[config.mk]
export PLATFORM = ihp-sg13g2
export DESIGN_NAME = xswitch_nxm
export DESIGN_NICKNAME = d
export VERILOG_FILES = /design/src/rtl/xswitch_pkg.sv /design/src/rtl/xfifo_p.sv /design/src/rtl/xswitch_nxm.sv
export SDC_FILE = /design/constraint.sdc
export NUM_CORES = 1
export LEC_CHECK = 0
export BUFFER_PORTS_ARGS = -buffer_cell sg13g2_buf_2
export CORE_AREA = 18 18 446 449
export DETAILED_ROUTE_END_ITERATION = 6
export DIE_AREA = 0 0 464 467
export GPL_TIMING_DRIVEN = 0
export PLACE_DENSITY = 0.55
export SETUP_SLACK_MARGIN = 0.05
export SLEW_MARGIN = 20
export SYNTH_ARGS = -nofsm -noshare
export SYNTH_HDL_FRONTEND = slang
export SYNTH_SLANG_ARGS = --single-unit
[constraint.sdc]
create_clock -name clk -period 3 [get_ports clk]
set_clock_uncertainty 0.1 [all_clocks]
set_input_delay 0.45 -clock clk [delete_from_list [all_inputs] [get_ports clk]]
set_output_delay 0.45 -clock clk [all_outputs]
set_load 0.05 [all_outputs]
[src/rtl/xswitch_pkg.sv]
// Shared types and helpers for the NxM FIFO crossbar switch.
package xswitch_pkg;

    typedef enum logic [1:0] {
        ST_RESET  = 2'd0,
        ST_INIT   = 2'd1,
        ST_IDLE   = 2'd2,
        ST_ACTIVE = 2'd3
    } state_e;

    localparam int DEFAULT_LOW = 2;

    function automatic int defaultHigh(input int depth);
        return depth - 2;
    endfunction

    // Destination lives in the top destW bits of a w-bit word.
    function automatic int destOf(input logic [63:0] word, input int w, input int destW);
        return int'((word >> (w - destW)) & ((64'd1 << destW) - 64'd1));
    endfunction

endpackage

[src/rtl/xfifo_p.sv]
// Parametrised FIFO with either fall-through head or registered pop data,
// plus sticky overflow/underflow flags and a look-ahead count.
module xfifo_p #(
    parameter int W     = 10,
    parameter int DEPTH = 8,
    parameter bit FWFT  = 1'b1,
    localparam int CNT_W = $clog2(DEPTH) + 1
) (
    input  logic             clk_i,
    input  logic             rst_ni,
    input  logic             flush_i,
    input  logic             push_i,
    input  logic             pop_i,
    input  logic [W-1:0]     data_i,
    output logic [W-1:0]     data_o,
    output logic [CNT_W-1:0] count_o,
    output logic [CNT_W-1:0] countNext_o,
    output logic             full_o,
    output logic             empty_o,
    output logic             ovf_o,
    output logic             udf_o
);
    localparam int AW = $clog2(DEPTH);

    logic [W-1:0]     mem_q [DEPTH];
    logic [AW-1:0]    rdPtr_q, wrPtr_q;
    logic [CNT_W-1:0] count_q, count_d;
    logic             ovf_q, udf_q;
    logic             doPush, doPop;

    assign full_o  = (count_q == CNT_W'(DEPTH));
    assign empty_o = (count_q == '0);
    assign doPop   = pop_i && !empty_o && !flush_i;
    // A full FIFO still accepts a word when it is being popped in the same cycle.
    assign doPush  = push_i && !flush_i && (!full_o || doPop);

    always_comb begin
        count_d = count_q + CNT_W'(doPush) - CNT_W'(doPop);
        if (flush_i) begin
            count_d = '0;
        end
    end

    always_ff @(posedge clk_i) begin
        if (!rst_ni) begin
            rdPtr_q <= '0;
            wrPtr_q <= '0;
            count_q <= '0;
            ovf_q   <= 1'b0;
            udf_q   <= 1'b0;
        end else begin
            count_q <= count_d;
            if (flush_i) begin
                rdPtr_q <= '0;
                wrPtr_q <= '0;
            end else begin
                if (doPush) wrPtr_q <= wrPtr_q + AW'(1);
                if (doPop)  rdPtr_q <= rdPtr_q + AW'(1);
                if (push_i && !doPush) ovf_q <= 1'b1;
                if (pop_i && empty_o)  udf_q <= 1'b1;
            end
        end
    end

    always_ff @(posedge clk_i) begin
        if (doPush) begin
            mem_q[wrPtr_q] <= data_i;
        end
    end

    if (FWFT) begin : g_fwft
        assign data_o = mem_q[rdPtr_q];
    end else begin : g_reg
        logic [W-1:0] dout_q;
        always_ff @(posedge clk_i) begin
            if (!rst_ni) begin
                dout_q <= '0;
            end else if (doPop) begin
                dout_q <= mem_q[rdPtr_q];
            end
        end
        assign data_o = dout_q;
    end

    assign count_o     = count_q;
    assign countNext_o = count_d;
    assign ovf_o       = ovf_q;
    assign udf_o       = udf_q;

endmodule

[src/rtl/xswitch_nxm.sv]
// NUM_IN x NUM_OUT FIFO switch: round-robin arbiter over a single shared
// transfer path, per-output hysteresis backpressure, push counters, sticky errors.
module xswitch_nxm
    import xswitch_pkg::*;
#(
    parameter int NUM_IN  = 4,
    parameter int NUM_OUT = 4,
    parameter int W       = 10,
    parameter int DEPTH   = 8,
    parameter int CTR_W   = 7,
    localparam int DEST_W = $clog2(NUM_OUT),
    localparam int CNT_W  = $clog2(DEPTH) + 1
) (
    input  logic                      clk,
    input  logic                      reset,
    input  logic [NUM_IN*W-1:0]       in_data,
    input  logic [NUM_IN-1:0]         push,
    output logic [NUM_IN-1:0]         in_full,
    input  logic [NUM_OUT-1:0]        pop,
    output logic [NUM_OUT*W-1:0]      out_data,
    output logic [NUM_OUT-1:0]        out_empty,
    input  logic [CNT_W-1:0]          high_cfg,
    input  logic [CNT_W-1:0]          low_cfg,
    input  logic                      init,
    output logic                      idle,
    input  logic                      req,
    input  logic [DEST_W-1:0]         idx,
    output logic [CTR_W-1:0]          counter,
    output logic                      valid_counter,
    output logic [NUM_IN+NUM_OUT-1:0] err
);
    localparam int GW = $clog2(NUM_IN);

    state_e                           state_q, state_d;
    logic [CNT_W-1:0]                 high_q, low_q;
    logic [NUM_OUT-1:0]               blk_q, blk_d;
    logic [GW-1:0]                    lastGrant_q;
    logic [CTR_W-1:0]                 ctr_q [NUM_OUT];
    logic [CTR_W-1:0]                 counter_q;
    logic                             validCounter_q;

    logic                             flush, opsEn, anyBusy;
    logic [NUM_IN-1:0][W-1:0]         inHead;
    logic [NUM_IN-1:0][DEST_W-1:0]    headDest;
    logic [NUM_IN-1:0][CNT_W-1:0]     inCnt, inCntNext;
    logic [NUM_IN-1:0]                inEmpty, inOvf, inUdf, inPop, eligible;
    logic [NUM_OUT-1:0][W-1:0]        outWord;
    logic [NUM_OUT-1:0][CNT_W-1:0]    outCnt, outCntNext;
    logic [NUM_OUT-1:0]               outFull, outOvf, outUdf, outPush;
    logic                             grantValid;
    logic [GW-1:0]                    grantIdx, cand;
    logic [DEST_W-1:0]                grantDest;
    logic [W-1:0]                     xferWord;
    logic                             unusedBits;

    assign flush   = (state_q == ST_INIT);
    assign opsEn   = (state_q == ST_IDLE) || (state_q == ST_ACTIVE);
    assign anyBusy = !((&inEmpty) && (&out_empty));

    for (genvar i = 0; i < NUM_IN; i++) begin : g_in
        xfifo_p #(.W(W), .DEPTH(DEPTH), .FWFT(1'b1)) u_fifo (
            .clk_i(clk), .rst_ni(reset), .flush_i(flush),
            .push_i(push[i] && opsEn), .pop_i(inPop[i]),
            .data_i(in_data[i*W +: W]), .data_o(inHead[i]),
            .count_o(inCnt[i]), .countNext_o(inCntNext[i]),
            .full_o(in_full[i]), .empty_o(inEmpty[i]),
            .ovf_o(inOvf[i]), .udf_o(inUdf[i])
        );
        assign headDest[i] = DEST_W'(destOf(64'(inHead[i]), W, DEST_W));
        assign eligible[i] = opsEn && !inEmpty[i] && !blk_q[headDest[i]] && !outFull[headDest[i]];
        assign inPop[i]    = grantValid && (grantIdx == GW'(i));
    end

    for (genvar o = 0; o < NUM_OUT; o++) begin : g_out
        assign outPush[o] = grantValid && (grantDest == DEST_W'(o));
        xfifo_p #(.W(W), .DEPTH(DEPTH), .FWFT(1'b0)) u_fifo (
            .clk_i(clk), .rst_ni(reset), .flush_i(flush),
            .push_i(outPush[o]), .pop_i(pop[o] && opsEn),
            .data_i(xferWord), .data_o(outWord[o]),
            .count_o(outCnt[o]), .countNext_o(outCntNext[o]),
            .full_o(outFull[o]), .empty_o(out_empty[o]),
            .ovf_o(outOvf[o]), .udf_o(outUdf[o])
        );
    end

    // Search starts one past the last winner so every input gets a fair turn.
    always_comb begin
        grantValid = 1'b0;
        grantIdx   = lastGrant_q;
        cand       = '0;
        for (int k = 1; k <= NUM_IN; k++) begin
            cand = GW'((int'(lastGrant_q) + k) % NUM_IN);
            if (!grantValid && eligible[cand]) begin
                grantValid = 1'b1;
                grantIdx   = cand;
            end
        end
    end

    assign grantDest = headDest[grantIdx];
    assign xferWord  = inHead[grantIdx];

    always_comb begin
        state_d = state_q;
        case (state_q)
            ST_RESET:  state_d = ST_INIT;
            ST_INIT:   if (!init) state_d = ST_IDLE;
            ST_IDLE:   if (anyBusy) state_d = ST_ACTIVE;
            ST_ACTIVE: if (!anyBusy) state_d = ST_IDLE;
            default:   state_d = ST_RESET;
        endcase
        if (init && (state_q != ST_RESET)) begin
            state_d = ST_INIT;
        end
    end

    // Hysteresis looks at the post-edge count so blk tracks what the FIFO will hold.
    always_comb begin
        blk_d = blk_q;
        for (int o = 0; o < NUM_OUT; o++) begin
            if (flush) begin
                blk_d[o] = 1'b0;
            end else if (opsEn) begin
                if (outCntNext[o] >= high_q)     blk_d[o] = 1'b1;
                else if (outCntNext[o] <= low_q) blk_d[o] = 1'b0;
            end
        end
    end

    always_ff @(posedge clk) begin
        if (!reset) begin
            state_q        <= ST_RESET;
            high_q         <= CNT_W'(defaultHigh(DEPTH));
            low_q          <= CNT_W'(DEFAULT_LOW);
            blk_q          <= '0;
            lastGrant_q    <= GW'(NUM_IN - 1);
            counter_q      <= '0;
            validCounter_q <= 1'b0;
            for (int o = 0; o < NUM_OUT; o++) ctr_q[o] <= '0;
        end else begin
            state_q <= state_d;
            blk_q   <= blk_d;
            if (flush) begin
                high_q <= high_cfg;
                low_q  <= (low_cfg >= high_cfg) ? high_cfg - CNT_W'(1) : low_cfg;
            end
            if (grantValid) lastGrant_q <= grantIdx;
            for (int o = 0; o < NUM_OUT; o++) begin
                if (outPush[o]) ctr_q[o] <= ctr_q[o] + CTR_W'(1);
            end
            validCounter_q <= (state_q == ST_IDLE) && req;
            if ((state_q == ST_IDLE) && req) counter_q <= ctr_q[idx];
        end
    end

    assign out_data      = outWord;
    assign idle          = (state_q == ST_IDLE);
    assign counter       = counter_q;
    assign valid_counter = validCounter_q;
    assign err           = {outUdf, inOvf};
    assign unusedBits    = ^{inCnt, inCntNext, inUdf, outCnt, outOvf};

endmodule

# After elaboration in Yosys (flattened, before gate mapping)
# Memory sizes are Yosys's and may differ from the RTL's. A register that Yosys moved wholly into a read port is not among the register bits.
# Index checks and enable logic that the tools add are counted.
# Widths: inputs -> output; s select.
classes:
  addsub: 41
  order_cmp: 18
  n_eq_ne: 23
  n_mux: 95
  n_bitwise: 6
  reduce_logical: 154
op_table:
  columns: ["operator", "count"]
  rows:
  - ["$logic_and 1x1->1", 74]
  - ["$mux 1", 54]
  - ["$add 3x1->3 const B", 16]
  - ["$logic_not 1->1", 37]
  - ["$add 4x1->4", 8]
  - ["$eq 4x4->1 const B", 8]
  - ["$logic_not 4->1", 8]
  - ["$sub 4x1->4", 8]
  - ["$add 7x1->7 const B", 4]
  - ["$mux 7", 4]
  - ["$lt 2x3->1 const B", 9]
  - ["$bmux 1 s2", 12]
  - ["$mux 3", 8]
  - ["$reduce_and 2->1", 12]
  - ["$bmux 10 s2", 1]
  - ["$ge 4x4->1", 5]
  - ["$mux 4", 5]
  - ["$le 4x4->1", 4]
  - ["$mux 2", 8]
  - ["$eq 2x2->1 const B", 6]
  - ["$mux 10", 1]
  - ["$reduce_bool 2->1", 5]
  - ["$logic_or 1x1->1", 9]
  - ["$pmux 2 s4", 1]
  - ["16 further kinds", 30]
totals:
  ff_bits: 105
  ramBits: 668
  in_bits: 62
  out_inout_bits: 65
  wordCells: 388
  memories: 9
memory_table:
  columns: ["memory", "depth", "width", "rd", "rd_ports_with_merged_regs", "wr", "line", "rtl"]
  rows:
  - ["g_in[0].u_fifo.mem_q", 8, 10, 1, 1, 1, "xfifo_p.sv:25", "logic [W-1:0] mem_q [DEPTH];"]
  - ["g_in[1].u_fifo.mem_q", 8, 10, 1, 1, 1, "xfifo_p.sv:25", null]
  - ["g_in[2].u_fifo.mem_q", 8, 10, 1, 1, 1, "xfifo_p.sv:25", null]
  - ["g_in[3].u_fifo.mem_q", 8, 10, 1, 1, 1, "xfifo_p.sv:25", null]
  - ["g_out[0].u_fifo.mem_q", 8, 10, 1, 1, 1, "xfifo_p.sv:25", null]
  - ["g_out[1].u_fifo.mem_q", 8, 10, 1, 1, 1, "xfifo_p.sv:25", null]
  - ["+3 memories", null, null, null, null, null, null, null]

# Depth between registers and ports, before layout
# Gate-level depths: netlist of the first run.
logic_depth:
  word_depth: 29
  ltp_mapped: 23
  mapped_depth_nobuf: 14

# Cells and area by module
# A second synthesis of the first run with hierarchy kept.
unflattened:
  cells_unflattened: 3332
  area_unflattened_um2: 77936.7
by_module_without_submodules:
  columns: ["module", "n_inst", "cells_per_inst", "area_per_inst_um2"]
  rows:
  - ["xfifo_p at g_out[0].u_fifo ...", 3, 374, 9144.5]
  - ["xfifo_p at g_in[0].u_fifo ...", 3, 335, 8475.0]
  - ["xfifo_p at g_out[1].u_fifo", 1, 374, 9146.3]
  - ["xfifo_p at g_in[1].u_fifo", 1, 337, 8600.3]
  - ["xswitch_nxm", 1, 494, 7331.6]

# Least setup slack after synthesis of the first run
# OpenSTA, ideal clock, no wires.
synth_path:
  kind: "reg2reg"
  from: "register (tool-made name)"
  to: "memory ctr_q[3][6]"
  setup_time_ns: 0.120
  t_arrival_ns: 2.419
  t_required_ns: 2.780
  path_slack_ns: 0.360
  path_stages_with_launch: 21
  synth_period_minus_slack_ns: 2.640
  path_cell_list: "dfrbpq_1 buf_8 buf_8 mux2_1 mux4_1 mux4_1 and2_1 buf_2 a22oi_1 o21ai_1 buf_8 a22oi_1 a221oi_1 buf_2 and2_1 buf_4 nand3_1 nor2_2 nand3_1 xor2_1 nor2_2"
synth_rtl:
  columns: ["item", "line", "rtl"]
  rows:
  - ["end: declaration", "xswitch_nxm.sv:38", "logic [CTR_W-1:0] ctr_q [NUM_OUT];"]

==> flow_summary.ini, run 1 <==
[timing]
clock.fmax_mhz = 312
slew_violations = 0
rsz0062_at_grt = yes
worstMarginPinSlew_ns = 0.476
drv_fanout = 1
setup_ws_ns = -0.209
setup_violations = 295
maxSlewHeadroom = 0.810
tns_ns = -28.11
min_period_ns = 3.21
fin_crit_sh = 1.07
hold_viol = 0

[final_layout]
area_growth_pct = 27.3
fillCellCount = 9739
fin_cells = 4659
fin_nets = 4715
n_antenna_cell = 0
drive_above_1_share = 0.140
postLayoutCellArea_um2 = 92800

[power_and_ir_drop]
switching_share = 0.167
p_switching_mw = 4.53
combPwrFrac = 0.076
clkPwrFrac = 0.352
p_per_area_nw_per_um2 = 293
p_leak_nw = 6290
p_int_mw = 22.7
power.share.sequential = 0.572
peakVddDrop_mv = 35.5
power_mw = 27.2

[clocking]
clk_pin_slew_ns = 0.03
cts_tree = built
cts_buffers = 121
clock_latency_ns = 0.37
htree_levels = 4
cts_root_buffer = buf_16
numClockSinks = 832
clk_path_buf_depth = 3

[floorplan]
coreArea_um2 = 183000
rows = 113
initial_core_util = 0.399
die_y_um = 467
die-area_um2 = 217000
die_w_um = 464
pin_count = 127
n_tap_cell = 0

[grt]
first_global_vias = 28300
grt_antenna_before_repair = 1
grt_max_degree = 17
grt_pass1_wl_um = 219000
grt_usage = 0.0887
grt-ovfl-total = 0

[detailed_routing]
wl_metal4_um = 1920
route.detailed.wl_per_inst_um = 32.3
viasPerCell = 5.63
postRouteAntennaNets = 0
finalWirelength_um = 150000
route.detailed.drc = 0
first_iter_violations = 998
detail_route.first_pass.iterations = 5
routed-wl-metal3_um = 68500
num_vias = 26200
wirelength_metal2_um = 80000

[setup_path]
crit_fanout = 5
cp-start-kind = flop
cp-end-kind = flop
path_class = flop to flop
crit_arrival_ns = 3.36
critPathRequiredTime_ns = 3.15

[synthesis]
yosysSeqAreaShare = 0.559
syn_area_um2 = 72900
synth.distinct_cells = 39
avgSynthCellArea_um2 = 22.9
ys_ff_latch = 832
netlist_instances = 3184
synth-warning-count = 1

[flow_run]
drv_cap = 0

[run_status]
status = finished, violations left
violations = max-fanout violations, negative setup slack

[placed_design]
dp_hpwl_um = 111000
gp_congestion = 0.461
placed_area_um2 = 81000
port_buffers = 80
dp_slack_ns = -1.27
placed_cells = 4277

[min_path]
hold_path.class = input pin to flop
-- what timing repair did --
action,4_1_cts,5_1_grt
endpoints found under the setup margin,703,653
pin swaps,67,79
resized for setup,398,218
setup buffers,172,111
hold buffers,0,0
-- logic make-up after synthesis --
logic type,count (synthesis),synth area share
AO/OA/AOI/OAI,249,0.0337
XOR/XNOR,100,0.0199
buffers and inverters,431,0.0507
flip-flops,832,0.559
multiplexers,814,0.248
other,1,0.0000996
AND/OR/NAND/NOR,757,0.0881
-- routing by layer --
| layer | track usage | part of all wire | vias up |
|---|---|---|---|
| Metal1 | - | - | 14100 |
| Metal2 | 0.211 | 0.53 | 11900 |
| Metal3 | 0.149 | 0.46 | 262 |
| Metal4 | 0.000558 | 0.013 | 0 |
| Metal5 | 0 | 0 | - |
-- power by group through the flow --
stage / clock [mW] / combinational (mW) / sequential (mW)
global placement: 0 / 1.62 / 15.7
CTS: 9.68 / 1.90 / 15.6
finish: 9.58 / 2.08 / 15.6
global route: 10.1 / 2.28 / 15.6
floorplan: 0 / 1.11 / 15.7
detailed placement: 0 / 1.75 / 15.7
-- path summary, 6_finish.rpt --
check                                                 start                     endpoint  slack (ns)  cells after the start
worst max-delay path                                   flop                     blk_q[1]       -0.21                     26
worst min-delay path                                   init                   state_q[1]        0.16                      2
worst max register to register                         flop                     blk_q[1]       -0.21                     26
worst min register to register  g_out[2].u_fifo.mem_q[1][8]  g_out[2].u_fifo.mem_q[1][8]        0.16                      1
-- placed cells by master, fill, tap and decap left out, drive strengths merged, types with 17 or more instances in the layout --
cell / Yosys / layout
nand3: 69 / 69
and2: 50 / 50
nor2b: 73 / 73
a21oi: 117 / 117
tiehi: 1 / 832
buf: 384 / 1028
dfrbpq: 832 / 832
xnor2: 57 / 57
or2: 18 / 18
xor2: 43 / 43
nor2: 244 / 244
a22oi: 17 / 17
nand4: 26 / 26
inv: 47 / 47
mux4: 167 / 167
nand2: 157 / 157
nor3: 37 / 37
mux2: 647 / 647
o21ai: 85 / 85
nand2b: 38 / 38
-- per-stage QoR --
stage / utilization / hold WS, ns
after floorplan: - / 0.154
after global placement: 0.436 / 0.164
after detailed placement: 0.443 / 0.166
after CTS: 0.496 / 0.0782
after global routing: 0.508 / 0.0676
final: 0.508 / 0.165
-- state kept, by name, indices dropped and copies added (netlist names), named ones only --
signal and flops:
ctr_q 28, blk_q 4, lastGrant_q 2, high_q 4, state_q 2, g_out.u_fifo.wrPtr_q 12
g_in.u_fifo.ovf_o 4, counter 7, g_in.u_fifo.rdPtr_q 12, g_out.u_fifo.data_o 40, g_out.u_fifo.mem_q 320, g_out.u_fifo.count_o 16
g_in.u_fifo.mem_q 320, g_in.u_fifo.count_o 16, g_out.u_fifo.udf_o 4, g_out.u_fifo.rdPtr_q 12, valid_counter 1, g_in.u_fifo.wrPtr_q 12
low_q 4
-- layout make-up --
cell class | count | area, um^2 | share of cell area
tie | 832 | 6040 | 0.0650
buffer | 378 | 4120 | 0.0444
sequential | 832 | 40800 | 0.439
timing repair buffer | 521 | 7020 | 0.0756
multi-input combinational | 1920 | 28800 | 0.310
clock buffer | 129 | 5850 | 0.0630
inverter | 47 | 256 | 0.00276
-- synth_stat cells, drive strengths merged --
master  count  area (um^2)
mux4      167         6360
a22oi      17          184
a21oi     117         1090
buf       384         3440
xor2       43          624
and4        4         58.1
nand3      69          626
or3         9          114
dfrbpq    832        40800
or4         2         29.0
and3        5         63.5
xnor2      57          827
nand2b     38          345
nor2      244         1800
inv        47          256
o21ai      85          771
nand3b     10          127
a21o       14          178
nor4       15          174
nand4      26          283
nor3       37          365
and2       50          454
nand2     157         1160
nor2b      73          666
or2        18          163
a221oi     16          232
mux2      647        11700
tiehi       1         7.26
-- critical path, stage by stage (launching register included) --
cell and delay (ns):
dfrbpq_1 0.18, buf_8 0.09, buf_16 0.07, mux4_1 0.21, mux2_2 0.19, mux4_1 0.26
buf_8 0.10, a22oi_1 0.06, buf_4 0.11, nand3_1 0.05, nand3_1 0.11, buf_1 0.10
a221oi_1 0.14, buf_2 0.12, buf_2 0.07, buf_1 0.07, nand2_2 0.06, buf_8 0.09
nor2_2 0.07, buf_8 0.09, buf_1 0.07, buf_2 0.09, mux2_1 0.10, and4_1 0.19
a21oi_2 0.06, or3_1 0.13, a21o_1 0.11
No activity file was read; power rests on OpenSTA's default activity.
==> run 2: changes to the inputs <==
Settings changed: REMOVE_ABC_BUFFERS from default to 1.
==> flow_summary.ini, run 2 (synthesized netlist as in run 1, its figures left out) <==
[final_layout]
utilization = 0.487
area_growth_pct = 21.9
n_antenna_cell = 0
layout_commonest_cell = tiehi
final_cell_mix = tiehi (832), dfrbpq_1 (824), mux2_1 (640), buf_1 (288)
fin_cells = 4404
drive_above_1_share = 0.137
fin_nets = 4460

[detailed_routing]
postRouteAntennaNets = 0
first_iter_violations = 958
route.detailed.wl_per_inst_um = 31.7
viasPerCell = 5.72
detail_route.first_pass.iterations = 4
route.detailed.drc = 0
num_vias = 25200
finalWirelength_um = 139000

[floorplan]
die-area_um2 = 217000
initial_core_util = 0.399
die_w_um = 464
n_tap_cell = 0
die_y_um = 467
pin_count = 127
coreArea_um2 = 183000
rows = 113

[setup_path]
crit_family = buffers and inverters
cp-end-kind = flop
crit_arrival_ns = 3.34
slowest_delay_ns = 0.26
critPathRequiredTime_ns = 3.14
cp-start-kind = flop
path_class = flop to flop
cp_cell_sequence = buf_8 > mux2_1 > mux4_1 > buf_2 > mux4_1 > buf_1 > nand4_1 > nand3_1 > buf_8 > a221oi_1 > buf_2 > buf_1 > buf_1 > nand2_2 > and2_1 > buf_8 > buf_16 > mux2_1 > a221oi_1 > nor4_1 > nor4_1 > o21ai_1
path_buf_inv = 9
cp_slowest_cell = mux4_1
crit_fanout = 6

[power_and_ir_drop]
p_leak_nw = 6450
p_per_area_nw_per_um2 = 303
peakVddDrop_mv = 8.92

[timing]
slew_violations = 0
setup_ws_ns = -0.206
hold_viol = 0
worstMarginPinSlew_ns = 0.515
clock.fmax_mhz = 312
setup_violations = 72
tns_ns = -4.26
min_period_ns = 3.21
maxSlewHeadroom = 0.795
finalHoldWorstSlack_ns = 0.120
drv_fanout = 1
rsz0062_at_grt = yes
fin_crit_sh = 1.07

[run_status]
violations = max-fanout violations, negative setup slack
status = finished, violations left

[clocking]
cts_root_buffer = buf_16
cts_tree = built
cts_buffers = 121
clk_pin_slew_ns = 0.03
clock_latency_ns = 0.37
postCtsHoldBufs = 0
htree_levels = 4
numClockSinks = 832
clk_path_buf_depth = 3

[grt]
grt_pass1_wl_um = 204000
grt_antenna_before_repair = 1
grt_usage = 0.0819
first_global_vias = 26700
grt-ovfl-total = 0
grt_max_degree = 17

[placed_design]
dp_hpwl_um = 100000
port_buffers = 126
gp_congestion = 0.466
placed_cells = 4013

[flow_run]
drv_cap = 0

[min_path]
hold_path.class = input pin to flop
-- run 2: cell types whose count changed in the layout (fill, tap and decap cells not counted), moves of 12 or more --
cell | previous run | this run
buf_16 | 169 | 138
nor2_1 | 226 | 214
buf_1 | 469 | 288
buf_8 | 143 | 90
buf_2 | 190 | 214
nor2_2 | 18 | 30
buf_4 | 57 | 43
-- run 2: per-layer routing --
layer   vias to the layer above  share of wire  wire (um)  GRT usage
Metal5                        -      0.0000072          1          0
Metal4                        2          0.016       2170   0.000442
Metal3                      313           0.45      62800      0.136
Metal2                    11300           0.53      74400      0.197
Metal1                    13600              -          -          -
-- run 2: metrics by stage --
step / instance area (um^2) / setup WS, ns / total power [mW]
floorplan: 75500 / -0.609 / 16.6
global route: 88900 / -0.358 / 27.7
finish: 88900 / -0.206 / 26.9
detailed placement: 78500 / -1.59 / 17.3
global placement: 76600 / -2.43 / 17.2
CTS: 86300 / -0.0325 / 27.0
-- run 2: final timing paths --
check                               from  slack, ns                     endpoint  cells past startpoint
max reg2reg                         flop      -0.21                     blk_q[2]                     22
min                                 init       0.12                   state_q[1]                      2
max                                 flop      -0.21                     blk_q[2]                     22
min reg2reg  g_out[0].u_fifo.mem_q[3][8]       0.17  g_out[0].u_fifo.mem_q[3][8]                      1
-- run 2: worst register-to-register path, delay by kind of cell, from the launching register on --
kind                   cells  stage delay [ns]
buffers and inverters      9             0.91
AO/OA/AOI/OAI              3             0.40
multiplexers               4             0.71
AND/OR/NAND/NOR            6             0.76
flip-flops                 1             0.22
-- run 2: layout make-up --
type,instances,area [um^2]
clock buffer,129,5850
fill,10000,93800
inverter,47,261
multi-input combinational,1920,28800
sequential,832,40800
tie,832,6040
timing repair buffer,644,7190
-- run 2: what timing repair did --
item                                    in CTS  in global routing
setup buffers                              118                171
pin swaps                                   69                 89
gates resized for setup                    247                254
endpoints found under the setup margin     729                620
hold endpoints to repair                     0                  0
-- run 2: report_power, final --
| group | switching (mW) | internal, mW |
|---|---|---|
| clock | 3.31 | 6.23 |
| sequential | 0.110 | 15.5 |
| combinational | 0.943 | 0.829 |
| total | 4.37 | 22.5 |
